`config.mk`:
```
export PLATFORM = ihp-sg13g2
export DESIGN_NAME = reg_module
export DESIGN_NICKNAME = d
export VERILOG_FILES = /design/src/rtl/reg_module_pkg.sv /design/src/rtl/reg_module.sv
export SDC_FILE = /design/constraint.sdc
export NUM_CORES = 1
export LEC_CHECK = 0
export BUFFER_PORTS_ARGS = -buffer_cell sg13g2_buf_2
export CAP_MARGIN = 20
export CORE_ASPECT_RATIO = 0.9
export CORE_MARGIN = 18
export CORE_UTILIZATION = 41
export CTS_CLUSTER_SIZE = 4
export DETAILED_ROUTE_END_ITERATION = 10
export HOLD_SLACK_MARGIN = 0.1
export SLEW_MARGIN = 20
export SYNTH_ARGS = -nofsm -noshare
export SYNTH_HDL_FRONTEND = slang
export SYNTH_SLANG_ARGS = --single-unit
```
`constraint.sdc`:
```
create_clock -name clk -period 1.33 [get_ports clk]
set_input_delay 0.133 -clock clk [delete_from_list [all_inputs] [get_ports clk]]
set_output_delay 0.133 -clock clk [all_outputs]
set_load 0.1 [all_outputs]
```
`src/rtl/reg_module_pkg.sv`:
```
// Shared defaults for the AXI-Stream register slice: data width and
// occupancy-state encoding.
package reg_module_pkg;

    localparam int DEFAULT_DW = 32;

    localparam logic [1:0] ST_EMPTY = 2'd0;
    localparam logic [1:0] ST_ONE   = 2'd1;
    localparam logic [1:0] ST_FULL  = 2'd2;

endpackage

```
`src/rtl/reg_module.sv`:
```
// Full-throughput AXI-Stream register slice: a main register feeding the
// output plus one skid register, with every output taken straight from a flop.
module reg_module import reg_module_pkg::*; #(
    parameter int DW = DEFAULT_DW
) (
    input  logic          clk,
    input  logic          resetn,
    input  logic [DW-1:0] s_data,
    input  logic          s_valid,
    input  logic          s_last,
    output logic          s_ready,
    input  logic          m_ready,
    output logic          m_valid,
    output logic          m_last,
    output logic [DW-1:0] m_data
);

    logic [1:0]    state, state_nx;
    logic [DW-1:0] skid_data;
    logic          skid_last;
    logic          accept;
    logic          load_in, load_skid, fill_skid;

    assign accept = s_valid & s_ready;

    always_comb begin
        state_nx  = state;
        load_in   = 1'b0;
        load_skid = 1'b0;
        fill_skid = 1'b0;
        case (state)
            ST_EMPTY: begin
                if (accept) begin
                    state_nx = ST_ONE;
                    load_in  = 1'b1;
                end
            end
            ST_ONE: begin
                if (accept && m_ready) begin
                    load_in = 1'b1;
                end else if (accept) begin
                    // Output is stalled: park the new beat behind it.
                    state_nx  = ST_FULL;
                    fill_skid = 1'b1;
                end else if (m_ready) begin
                    state_nx = ST_EMPTY;
                end
            end
            ST_FULL: begin
                if (m_ready) begin
                    state_nx  = ST_ONE;
                    load_skid = 1'b1;
                end
            end
            default: state_nx = ST_EMPTY;
        endcase
    end

    always_ff @(posedge clk or negedge resetn) begin
        if (!resetn) begin
            m_data <= '0;
            m_last <= 1'b0;
        end else if (load_in) begin
            m_data <= s_data;
            m_last <= s_last;
        end else if (load_skid) begin
            m_data <= skid_data;
            m_last <= skid_last;
        end
    end

    always_ff @(posedge clk or negedge resetn) begin
        if (!resetn) begin
            skid_data <= '0;
            skid_last <= 1'b0;
        end else if (fill_skid) begin
            skid_data <= s_data;
            skid_last <= s_last;
        end
    end

    // Handshake flags are registered copies of the next occupancy.
    always_ff @(posedge clk or negedge resetn) begin
        if (!resetn) begin
            state   <= ST_EMPTY;
            s_ready <= 1'b0;
            m_valid <= 1'b0;
        end else begin
            state   <= state_nx;
            s_ready <= (state_nx != ST_FULL);
            m_valid <= (state_nx != ST_EMPTY);
        end
    end

endmodule

```
== Word-level counts from Yosys, hierarchy flattened ==
Index checks and enable logic that the tools add are counted.

* Register bits: 70
* Bits of input ports: 37
* Output and inout bits: 35
* Word-level logic and storage cells: 32

* Equal/unequal tests: 3
* Mux-type cells: 17
* Bitwise gates (word level): 1
* Reductions and logical operators: 4

{| class="wikitable"
|+ Operators by type and width
! operator !! number
|-
| two-way mux 32 bit || 2
|-
| two-way mux 2 bit || 5
|-
| two-way mux 1 bit || 8
|-
| case mux 2 bit (3 select lines) || 1
|-
| nonzero test 2 bit || 2
|-
| == test 2 x 1 -> 1 bit, second input constant || 1
|-
| == test 2 bit, second input constant || 1
|-
| logical NOT 2 bit || 1
|-
| inequality test 2 bit, second input constant || 1
|-
| case mux 1 bit (2 select lines) || 1
|-
| AND 1 bit || 1
|-
| logical AND 1 bit || 1
|}

== Longest topological paths before layout ==
Gate-level depths: netlist of the first run.

* Depth after elaboration: 5
* Mapped depth: 5
* Gate-level depth less buffers: 3

== Worst setup path before layout of the first run ==
OpenSTA, ideal clock, no wires.

* Path type: reg2reg
* From: register s_ready
* To: register m_data[0]
* Setup time: 0.122 ns
* Arrival: 1.144 ns
* Required time: 1.208 ns
* Path slack: 0.064 ns
* Cell stages (with the launch flop): 5
* Clock period less this slack: 1.266 ns
* Cell sequence: dfrbpq_1 > nand3b_1 > nor2_2 > buf_8 > mux2_1

* Word-level cells in the longest chain between the ends: 5

{| class="wikitable"
|+ Ends and longest elaborated chain
! element !! RTL line !! RTL
|-
| from (decl) || reg_module.sv:11 || <nowiki>output logic s_ready,</nowiki>
|-
| from (signal assigned) || reg_module.sv:90 || <nowiki>s_ready <= (state_nx != ST_FULL);</nowiki>
|-
| AND 1 bit * || reg_module.sv:24 || <nowiki>assign accept = s_valid & s_ready;</nowiki>
|-
| logical AND 1 bit || reg_module.sv:39 || <nowiki>if (accept && m_ready) begin</nowiki>
|-
| two-way mux 1 bit || reg_module.sv:39 ||
|-
| case mux 1 bit (2 select lines) * || reg_module.sv:31 || <nowiki>case (state)</nowiki>
|-
| two-way mux 32 bit / nonzero test 2 bit (equally long branches) || - ||
|-
| to (signal assigned) || reg_module.sv:64 || <nowiki>m_data <= s_data;</nowiki>
|-
| to (signal assigned) || reg_module.sv:67 || <nowiki>m_data <= skid_data;</nowiki>
|-
| to (decl) || reg_module.sv:15 || <nowiki>output logic [DW-1:0] m_data</nowiki>
|}

Mark *: on every way between the ends. The rest lies on a longest branch, timed or not.
A chain may end at the register's enable or synchronous reset.

== Final worst setup path of the first run ==
* From: input port m_ready
* To: register skid_data[8]

* Word-level cells in the longest chain between the ends: 3

{| class="wikitable"
|+ Ends and longest elaborated chain
! element !! RTL line !! RTL
|-
| from (decl) || reg_module.sv:12 || <nowiki>input logic m_ready,</nowiki>
|-
| logical AND 1 bit || reg_module.sv:39 ||
|-
| two-way mux 1 bit || reg_module.sv:39 ||
|-
| two-way mux 1 bit || reg_module.sv:31 ||
|-
| to (signal assigned) || reg_module.sv:77 || <nowiki>skid_data <= s_data;</nowiki>
|-
| to (decl) || reg_module.sv:19 || <nowiki>logic [DW-1:0] skid_data;</nowiki>
|}

No other way between the ends.

==> impl_metrics.tcl, run 1 <==
set metrics [dict create \
    status "finished with violations" \
    cts_buffers 17 \
    synth.distinct_cells 19 \
    critPathKind "primary input to flop" \
    power_density_nw_per_um2 1330 \
    grt_max_degree 17 \
    layout_setup_ws_ps 139 \
    via_count 1970 \
    initial_utilization_pct 41.7 \
    fmax_ghz 0.840 \
    vias_per_cell 5.60 \
    die_x_um 159 \
    drtIter0Drc 85 \
    area_growth_pct 31.3 \
    n_fill_cell 703 \
    antenna_found_initial 0 \
    hp-class "flop to flop" \
    rsz0062_at_grt "false" \
    finalWirelength_um 10000 \
    rr_worst_depth 5 \
    cp.required_ps 1540 \
    wl_metal2_um 5340 \
    post-place-ws_ps 170 \
    hp-start "skid_data[6]$_DFFE_PN0P_" \
    drv_cap 0 \
    tns_ps 0 \
    crit_path_end "skid_data[8]$_DFFE_PN0P_" \
    rrSetupSlack_ps 180 \
    clock-root-buffer "buf_4" \
    die_area_sq_um 23400 \
    taps 0 \
    min_period_ps 1190 \
    design_area_sq_um 7370 \
    syn_area_sq_um 5610 \
    r2r-start "s_ready$_DFF_PN0_" \
    place_congestion 0.507 \
    dpl.hpwl_um 7350 \
    cp.arrival_ps 1400 \
    ctsLongestPathBuffers 2 \
    core_area_sq_um 13500 \
    ys_seq_elements 70 \
    skew_ps 3.21 \
    ir_drop_mv 8.72 \
    placed_area_sq_um 6330 \
    drtAntennaViolNets 0 \
    ys_top_cells_by_area "dfrbpq_1, mux2_1, buf_8" \
    cts-htree-levels 4 \
    ys_seq_area_share_pct 61.1 \
    rows 29 \
    finalSetupViolations 0 \
    hold_viol 0 \
    cts_tree "built" \
    synth_top_area_share_pct 61.1 \
    route.metal3.wl_um 4580 \
    grt_pass1_wl_um 16100 \
    period_share_pct 89.5 \
    cts.sinks 70 \
    endpoint_kind "flop" \
    drv_slew 0 \
    p_leak_nw 443 \
    grt_pass1_vias 2387 \
    drcViolationCount 0 \
    num_antenna_cells 0 \
    post_cts.repair.setup_buffers 0 \
    slew-limit-headroom_pct 89.5 \
    rr_endpoint "skid_data[8]$_DFFE_PN0P_" \
    yosysTopAreaCell "dfrbpq_1" \
    violations "max-fanout violations" \
    setup.worst_path.start "m_ready" \
    wl_per_cell_um 28.4 \
    overflow 0 \
    first_pass_iters 4 \
    die_h_um 147 \
    wl_metal4_um 87 \
    portBuffers 71 \
    cp_max_fo 8 \
    clk_pin_slew_ps 30 \
    p_total_w 0.00982 \
    worst_pin_slew_ps 262 \
    grt_util_all_layers_pct 6.23 \
    worstSkewPairLatency_ps 330 \
    netlist_instances 198 \
    top_level_ports 72 \
    synth_fp_nets 235 \
    synth.avg_cell_area_sq_um 28.3 \
    synth_warnings 1 \
    drive_gt1_share_pct 30.1 \
    num-nets-final 381 \
    critPathLaunchType "primary input" \
    drv_fanout 1 \
]
[cells in the final DEF (no fill, tap or decap)]
cell / Yosys / routed
nand3b_1: 2 / 2
nor2b_1: 1 / 1
buf_8: 6 / 18
a21oi_1: 1 / 1
and3_1: 1 / 1
mux2_1: 96 / 96
a21o_1: 1 / 1
nor3_1: 1 / 1
or2_1: 1 / 1
nor2_2: 1 / 1
buf_1: 0 / 17
nor2_1: 2 / 2
and2_1: 1 / 1
inv_1: 0 / 10
nand2b_1: 2 / 2
dfrbpq_1: 70 / 70
buf_2: 1 / 82
nand2_1: 2 / 2
buf_4: 4 / 2
dlygate4sd3_1: 0 / 36
o21ai_1: 2 / 2
mux2_2: 3 / 3
[layout make-up]
type	count	area [sq um]	area share, %
Multi-Input combinational cell	117	1970	26.8
Clock inverter	10	54.4	0.739
Sequential cell	70	3430	46.6
Timing Repair Buffer	138	1520	20.6
Clock buffer	17	392	5.32
[Yosys cell counts]
master     n
a21o_1     1
and2_1     1
nor2b_1    1
buf_8      6
nor2_1     2
and3_1     1
a21oi_1    1
buf_2      1
mux2_1    96
mux2_2     3
o21ai_1    2
nand2_1    2
dfrbpq_1  70
nand2b_1   2
nand3b_1   2
buf_4      4
nor3_1     1
nor2_2     1
or2_1      1
[power breakdown]
group          internal, W  switching, W
Sequential         0.00425      0.000351
Combinational      0.00134       0.00236
Clock             0.000928      0.000582
Total              0.00652       0.00330
[stage by stage]
stage / util (%) / hold slack [ps] / instances
2_1_floorplan: - / 230 / 198
3_3_place_gp: 47.0 / 308 / 289
3_5_place_dp: 47.0 / 311 / 289
4_1_cts: 54.7 / 320 / 352
5_1_grt: 54.7 / 328 / 352
6_report: 54.7 / 317 / 352
[registers in the layout, summed over array words and instances (netlist names)]
signal	cells
skid_data	32
m_data	32
s_ready	1
skid_last	1
m_last	1
state	2
m_valid	1
[logic make-up after synthesis]
| group | after synthesis | share of synthesized area [%] |
|---|---|---|
| muxes | 99 | 32.1 |
| and+or+nand+nor | 14 | 2.36 |
| DFF | 70 | 61.1 |
| AOI/OAI and AO/OA | 4 | 0.711 |
| buffers and inverters | 11 | 3.72 |
[worst max-delay path, stage by stage]
cell and delay, ps:
dlygate4sd3_1 360, buf_2 100, nand2b_1 110, nor3_1 200, buf_8 150, buf_1 160, mux2_1 200
[worst min path at each step]
stage / cells past startpoint / slack [ps] / to
finish: 1 / 320 / skid_data[6]$_DFFE_PN0P_
detailed placement: 1 / 310 / skid_data[13]$_DFFE_PN0P_
floorplan: 0 / 230 / m_data[0]$_DFFE_PN0P_
CTS: 1 / 320 / skid_data[13]$_DFFE_PN0P_
global route: 1 / 330 / skid_data[26]$_DFFE_PN0P_
global placement: 1 / 310 / skid_data[11]$_DFFE_PN0P_
[layer usage]
layer / part of all wire, % / vias to the layer above / GRT usage [%]
Metal5: 0.060 / - / 0
Metal1: - / 1072 / -
Metal4: 0.87 / 2 / 0
Metal2: 53 / 884 / 15.6
Metal3: 46 / 12 / 10.0
[timing repair]
action                    4_1_cts  5_1_grt
hold endpoints to repair       71        0
resized for setup               0        0
hold buffers                   36        0
Power figures use the tool's default switching activity.
==> inputs of run 2 (changes only) <==
- REMOVE_ABC_BUFFERS: default -> 1
==> run 2 against run 1 <==
Against the previous run: the run still ends with max-fanout violations unresolved; cell count is 0.28% lower; count of clock-buffer cells in the layout did not move; via count increased by 1.4%; clock skew is essentially flat; register-to-register slack about the same; first-iteration DRC count decreased by 47%; maximum frequency increased by 2.2%; critical path depth unchanged.
==> impl_metrics.tcl, run 2 (same netlist as run 1, synthesis figures left out) <==
set metrics [dict create \
    initial_utilization_pct 41.7 \
    p_total_w 0.00983 \
    drive_gt1_share_pct 30.2 \
    die_h_um 147 \
    combPwrFrac_pct 37.8 \
    place_congestion 0.494 \
    dpl.hpwl_um 7030 \
    overflow 0 \
    slowest_stage "dlygate4sd3_1" \
    die_area_sq_um 23400 \
    rows 29 \
    clockPowerShare_pct 15.5 \
    finalWirelength_um 9750 \
    clock-root-buffer "buf_4" \
    grt_max_degree 17 \
    top_level_ports 72 \
    period_share_pct 87.6 \
    drcViolationCount 0 \
    ctsLongestPathBuffers 2 \
    drv_slew 0 \
    p_leak_nw 443 \
    clk_pin_slew_ps 30 \
    finish.utilization_pct 54.7 \
    critPathLaunchType "primary input" \
    critPathKind "primary input to flop" \
    skew_ps 2.87 \
    slew-limit-headroom_pct 88.1 \
    power_density_nw_per_um2 1330 \
    tns_ps 0 \
    fin_cells 351 \
    worstSkewPairLatency_ps 330 \
    worst_pin_slew_ps 299 \
    grt_pass1_wl_um 15400 \
    wl_per_cell_um 27.8 \
    drtIter0Drc 45 \
    drv_fanout 1 \
    endpoint_kind "flop" \
    cts_buffers 17 \
    rsz0062_at_grt "false" \
    vias_per_cell 5.69 \
    dp_cells 289 \
    path_cells "dlygate4sd3_1, buf_2, nand2b_1, nor3_1, buf_1, buf_2, mux2_1" \
    drv_cap 0 \
    violations "max-fanout violations" \
    grt_pass1_vias 2369 \
    antenna_found_initial 0 \
    crit_top_cell "buf_2" \
    p_sw_w 0.00330 \
    pwr-share-seq_pct 46.7 \
    area_growth_pct 31.3 \
    design_area_sq_um 7370 \
    drtAntennaViolNets 0 \
    min_period_ps 1160 \
    cp.required_ps 1550 \
    die_x_um 159 \
    via_count 1997 \
    critPathMaxStageDelay_ps 360 \
    status "finished with violations" \
    portBuffers 71 \
    cts_tree "built" \
    finalSetupViolations 0 \
    final_common_cell "mux2_1" \
    layout_common_cells "mux2_1, buf_2, dfrbpq_1" \
    cp_max_fo 8 \
    hold_viol 0 \
    switching_share_pct 33.5 \
    cp.arrival_ps 1380 \
    hp-class "primary input to asynchronous set/reset pin" \
    ir_drop_mv 10.6 \
    cts.sinks 70 \
    num-nets-final 380 \
    reg.largest.list "m_data: 32 flops, skid_data: 32 flops, state: 2 flops" \
    grt_util_all_layers_pct 6.00 \
    fmax_ghz 0.858 \
    core_area_sq_um 13500 \
    first_pass_iters 4 \
    num_antenna_cells 0 \
    placed_area_sq_um 6350 \
    taps 0 \
    p_int_w 0.00654 \
    cts-htree-levels 4 \
]
==> run 2: critical path: cells and delay by family <==
kind / cells / cell delay (ps)
buffers and inverters: 4 / 840
AND/OR/NAND/NOR: 2 / 220
multiplexers: 1 / 190
==> run 2: what timing repair did <==
action,in CTS,in global routing
gates resized for setup,0,0
setup buffers,0,0
hold endpoints to repair,69,0
hold buffers,35,0
==> run 2: layout make-up <==
cell class / count / area [sq um]
fillers: 706 / 6100
clock inverters: 10 / 54.4
flip-flops and latches: 70 / 3430
multi-input cells: 117 / 1970
clock buffers: 17 / 392
repair buffers: 137 / 1520
==> run 2: power by group through the flow <==
stage	clock [W]	combinational, W	sequential [W]
floorplan	0	0.00123	0.00631
global placement	0	0.00365	0.00463
detailed placement	0	0.00367	0.00463
CTS	0.00155	0.00375	0.00461
global route	0.00164	0.00390	0.00469
finish	0.00152	0.00371	0.00460
==> run 2: final timing paths <==
check | from | to | slack (ps) | cells after the start
max in group asynchronous | resetn | m_data[6]$_DFFE_PN0P_ | 860 | 3
min | resetn | skid_data[8]$_DFFE_PN0P_ | 170 | 2
max | m_ready | skid_data[26]$_DFFE_PN0P_ | 170 | 7
max reg2reg | state[1]$_DFF_PN0_ | m_data[5]$_DFFE_PN0P_ | 170 | 4
min reg2reg | skid_data[8]$_DFFE_PN0P_ | skid_data[8]$_DFFE_PN0P_ | 320 | 1
min in group clk | skid_data[8]$_DFFE_PN0P_ | skid_data[8]$_DFFE_PN0P_ | 320 | 1
==> run 2: metal layers <==
layer	up-vias	GRT usage [%]	wire [um]
Metal4	0	0	55
Metal3	6	10.4	4740
Metal5	-	0	0
Metal2	924	14.0	4950
Metal1	1067	-	-
==> run 2: through the flow <==
stage	worst slack (ps)	hold slack, ps
finish	165	169
global route	88.8	165
CTS	168	153
detailed placement	184	311
global placement	189	308
floorplan	-1420	230
==> inputs of run 3 (changes only) <==
- ABC_AREA: default -> 1
- BUFFER_PORTS_ARGS: -buffer_cell sg13g2_buf_2 -> default
- DONT_BUFFER_PORTS: default -> 1
==> run 3 against run 2 <==
Against the previous run: the run still ends with max-fanout violations unresolved; count of clock-buffer cells in the layout did not move; setup slack improved by 18 ps; critical path type unchanged; clock skew barely moved; highest routed layer unchanged.
==> impl_metrics.tcl, run 3 <==
set metrics [dict create \
    drcViolationCount 0 \
    post_cts.repair.setup_buffers 0 \
    critPathKind "primary input to flop" \
    slew-limit-headroom_pct 82.4 \
    netlist_instances 376 \
    dp_cells 422 \
    wl_per_cell_um 23.0 \
    power_density_nw_per_um2 1230 \
    ys_top_cells_by_count "dfrbpq_1, nand2_1, inv_1" \
    cts-htree-levels 4 \
    cts_tree "built" \
    skew_ps 2.89 \
    holdPathStages 2 \
    violations "max-fanout violations" \
    synth_top_area_share_pct 58.0 \
    layout_setup_ws_ps 183 \
    cts.sinks 70 \
    reg.largest.list "m_data: 32 flops, skid_data: 32 flops, state: 2 flops" \
    taps 0 \
    synth.avg_cell_area_sq_um 15.7 \
    antenna_found_initial 0 \
    route.metal3.wl_um 5360 \
    grt_pass1_wl_um 18000 \
    via_count 2685 \
    grt_max_degree 71 \
    rrSetupSlack_ps 250 \
    place_congestion 0.514 \
    syn_area_sq_um 5910 \
    num_antenna_cells 0 \
    cts_buffers 17 \
    portBuffers 0 \
    ctsLongestPathBuffers 2 \
    p_leak_nw 458 \
    die_area_sq_um 24400 \
    period_share_pct 86.3 \
    synth_ff_type "dfrbpq_1" \
    wl_metal2_um 5800 \
    vias_per_cell 5.51 \
    drtIter0Drc 118 \
    drive_gt1_share_pct 6.37 \
    drv_slew 0 \
    endpoint_kind "flop" \
    clk_pin_slew_ps 30 \
    rsz0062_at_grt "false" \
    layout_common_cells "nand2_1, dfrbpq_1, buf_1" \
    cts_hold_buf 36 \
    path_cells "dlygate4sd3_1, inv_1, nand2_2, nor2_2, nand2_2, o21ai_1, dlygate4sd3_1" \
    ys_top_cells_by_area "dfrbpq_1, nand2_1, nand3_1" \
    hp-class "flop to flop" \
    hold_viol 0 \
    drtAntennaViolNets 0 \
    area_growth_pct 23.7 \
    num-nets-final 516 \
    cp_max_fo 8 \
    first_pass_iters 4 \
    synth.distinct_cells 15 \
    wl_metal4_um 49 \
    finalWirelength_um 11200 \
    rr_worst_depth 5 \
    status "finished with violations" \
    cp.required_ps 1540 \
    drv_cap 0 \
    slowest_stage "dlygate4sd3_1" \
    critPathMaxStageDelay_ps 390 \
    top_level_ports 72 \
    ir_drop_mv 19.4 \
    min_period_ps 1150 \
    crit_path_end "skid_data[22]$_DFFE_PN0P_" \
    post-place-ws_ps 272 \
    synth_warnings 1 \
    clock-root-buffer "buf_4" \
    core_area_sq_um 13800 \
    cp.arrival_ps 1360 \
    setup.worst_path.start "m_ready" \
    worst_pin_slew_ps 441 \
    p_total_w 0.00897 \
    yosysTopAreaCell "dfrbpq_1" \
    finalSetupViolations 0 \
    die_h_um 150 \
    grt_pass1_vias 2918 \
    overflow 0 \
    worstSkewPairLatency_ps 330 \
    n_fill_cell 769 \
    ys_seq_area_share_pct 58.0 \
    fmax_ghz 0.872 \
    r2r-start "state[0]$_DFF_PN0_" \
    die_x_um 163 \
    ys_seq_elements 70 \
    dpl.hpwl_um 7910 \
    ctsResizeCount 0 \
    drv_fanout 2 \
    rr_endpoint "skid_data[22]$_DFFE_PN0P_" \
    critPathLaunchType "primary input" \
    initial_utilization_pct 42.7 \
    fin_cells 487 \
    rows 29 \
    grt_util_all_layers_pct 6.58 \
]
-- run 3: changes by cell type after synthesis, moves of 9 or more --
cell     previous run  this run
buf_2               1        10
inv_1               0        37
mux2_1             96         0
nand2_1             2        70
nand3_1             0        34
nor2_1              2        34
nor2b_1             1        34
nor3_1              1        33
o21ai_1             2        33
-- run 3: worst min path at each step --
stage                                      to                      start  slack [ps]
floorplan               m_data[0]$_DFFE_PN0P_                     resetn         230
global placement       m_data[24]$_DFFE_PN0P_                     resetn         260
detailed placement     m_data[24]$_DFFE_PN0P_                     resetn         260
CTS                    m_data[24]$_DFFE_PN0P_                     resetn         -90
global route        skid_data[23]$_DFFE_PN0P_                 s_data[23]         280
finish              skid_data[30]$_DFFE_PN0P_  skid_data[30]$_DFFE_PN0P_         290
-- run 3: worst max-delay path, delay by kind of cell --
| family | cells | cell delay, ps |
|---|---|---|
| buffers and inverters | 3 | 840 |
| AND/OR/NAND/NOR | 3 | 280 |
| AO/OA/AOI/OAI | 1 | 110 |
-- run 3: metrics by stage --
stage	util (%)	hold WS [ps]	cell area (sq um)	TNS, ps
global placement	44.9	259	6210	0
CTS	52.4	-88.0	7250	0
floorplan	-	230	5670	-36190
detailed placement	44.9	263	6210	0
finish	52.8	289	7310	0
global route	52.8	283	7310	0
-- run 3: kinds of logic (layout without fill, tap and decap cells) --
family	after synthesis	count (layout)	synth area share, %
buf+inv	62	173	7.52
flops	70	70	58.0
simple gates	210	210	29.2
compound gates	34	34	5.25
-- run 3: layer usage --
layer	share of wire, %	global-route usage [%]
Metal2	52	15.5
Metal3	48	11.3
Metal4	0.44	0
Metal5	0	0
-- run 3: cell type report --
type	count	area [sq um]	area share, %
Sequential cell	70	3430	46.9
Multi-Input combinational cell	244	2040	27.8
Timing Repair Buffer	108	1190	16.3
Clock buffer	17	392	5.36
Inverter	38	209	2.85
Clock inverter	10	54.4	0.745
-- run 3: power breakdown --
part	switching (W)	internal (W)	total, W
clock	0.000600	0.000928	0.00153
sequential	0.000333	0.00415	0.00448
combinational	0.00220	0.000756	0.00296
total	0.00314	0.00583	0.00897
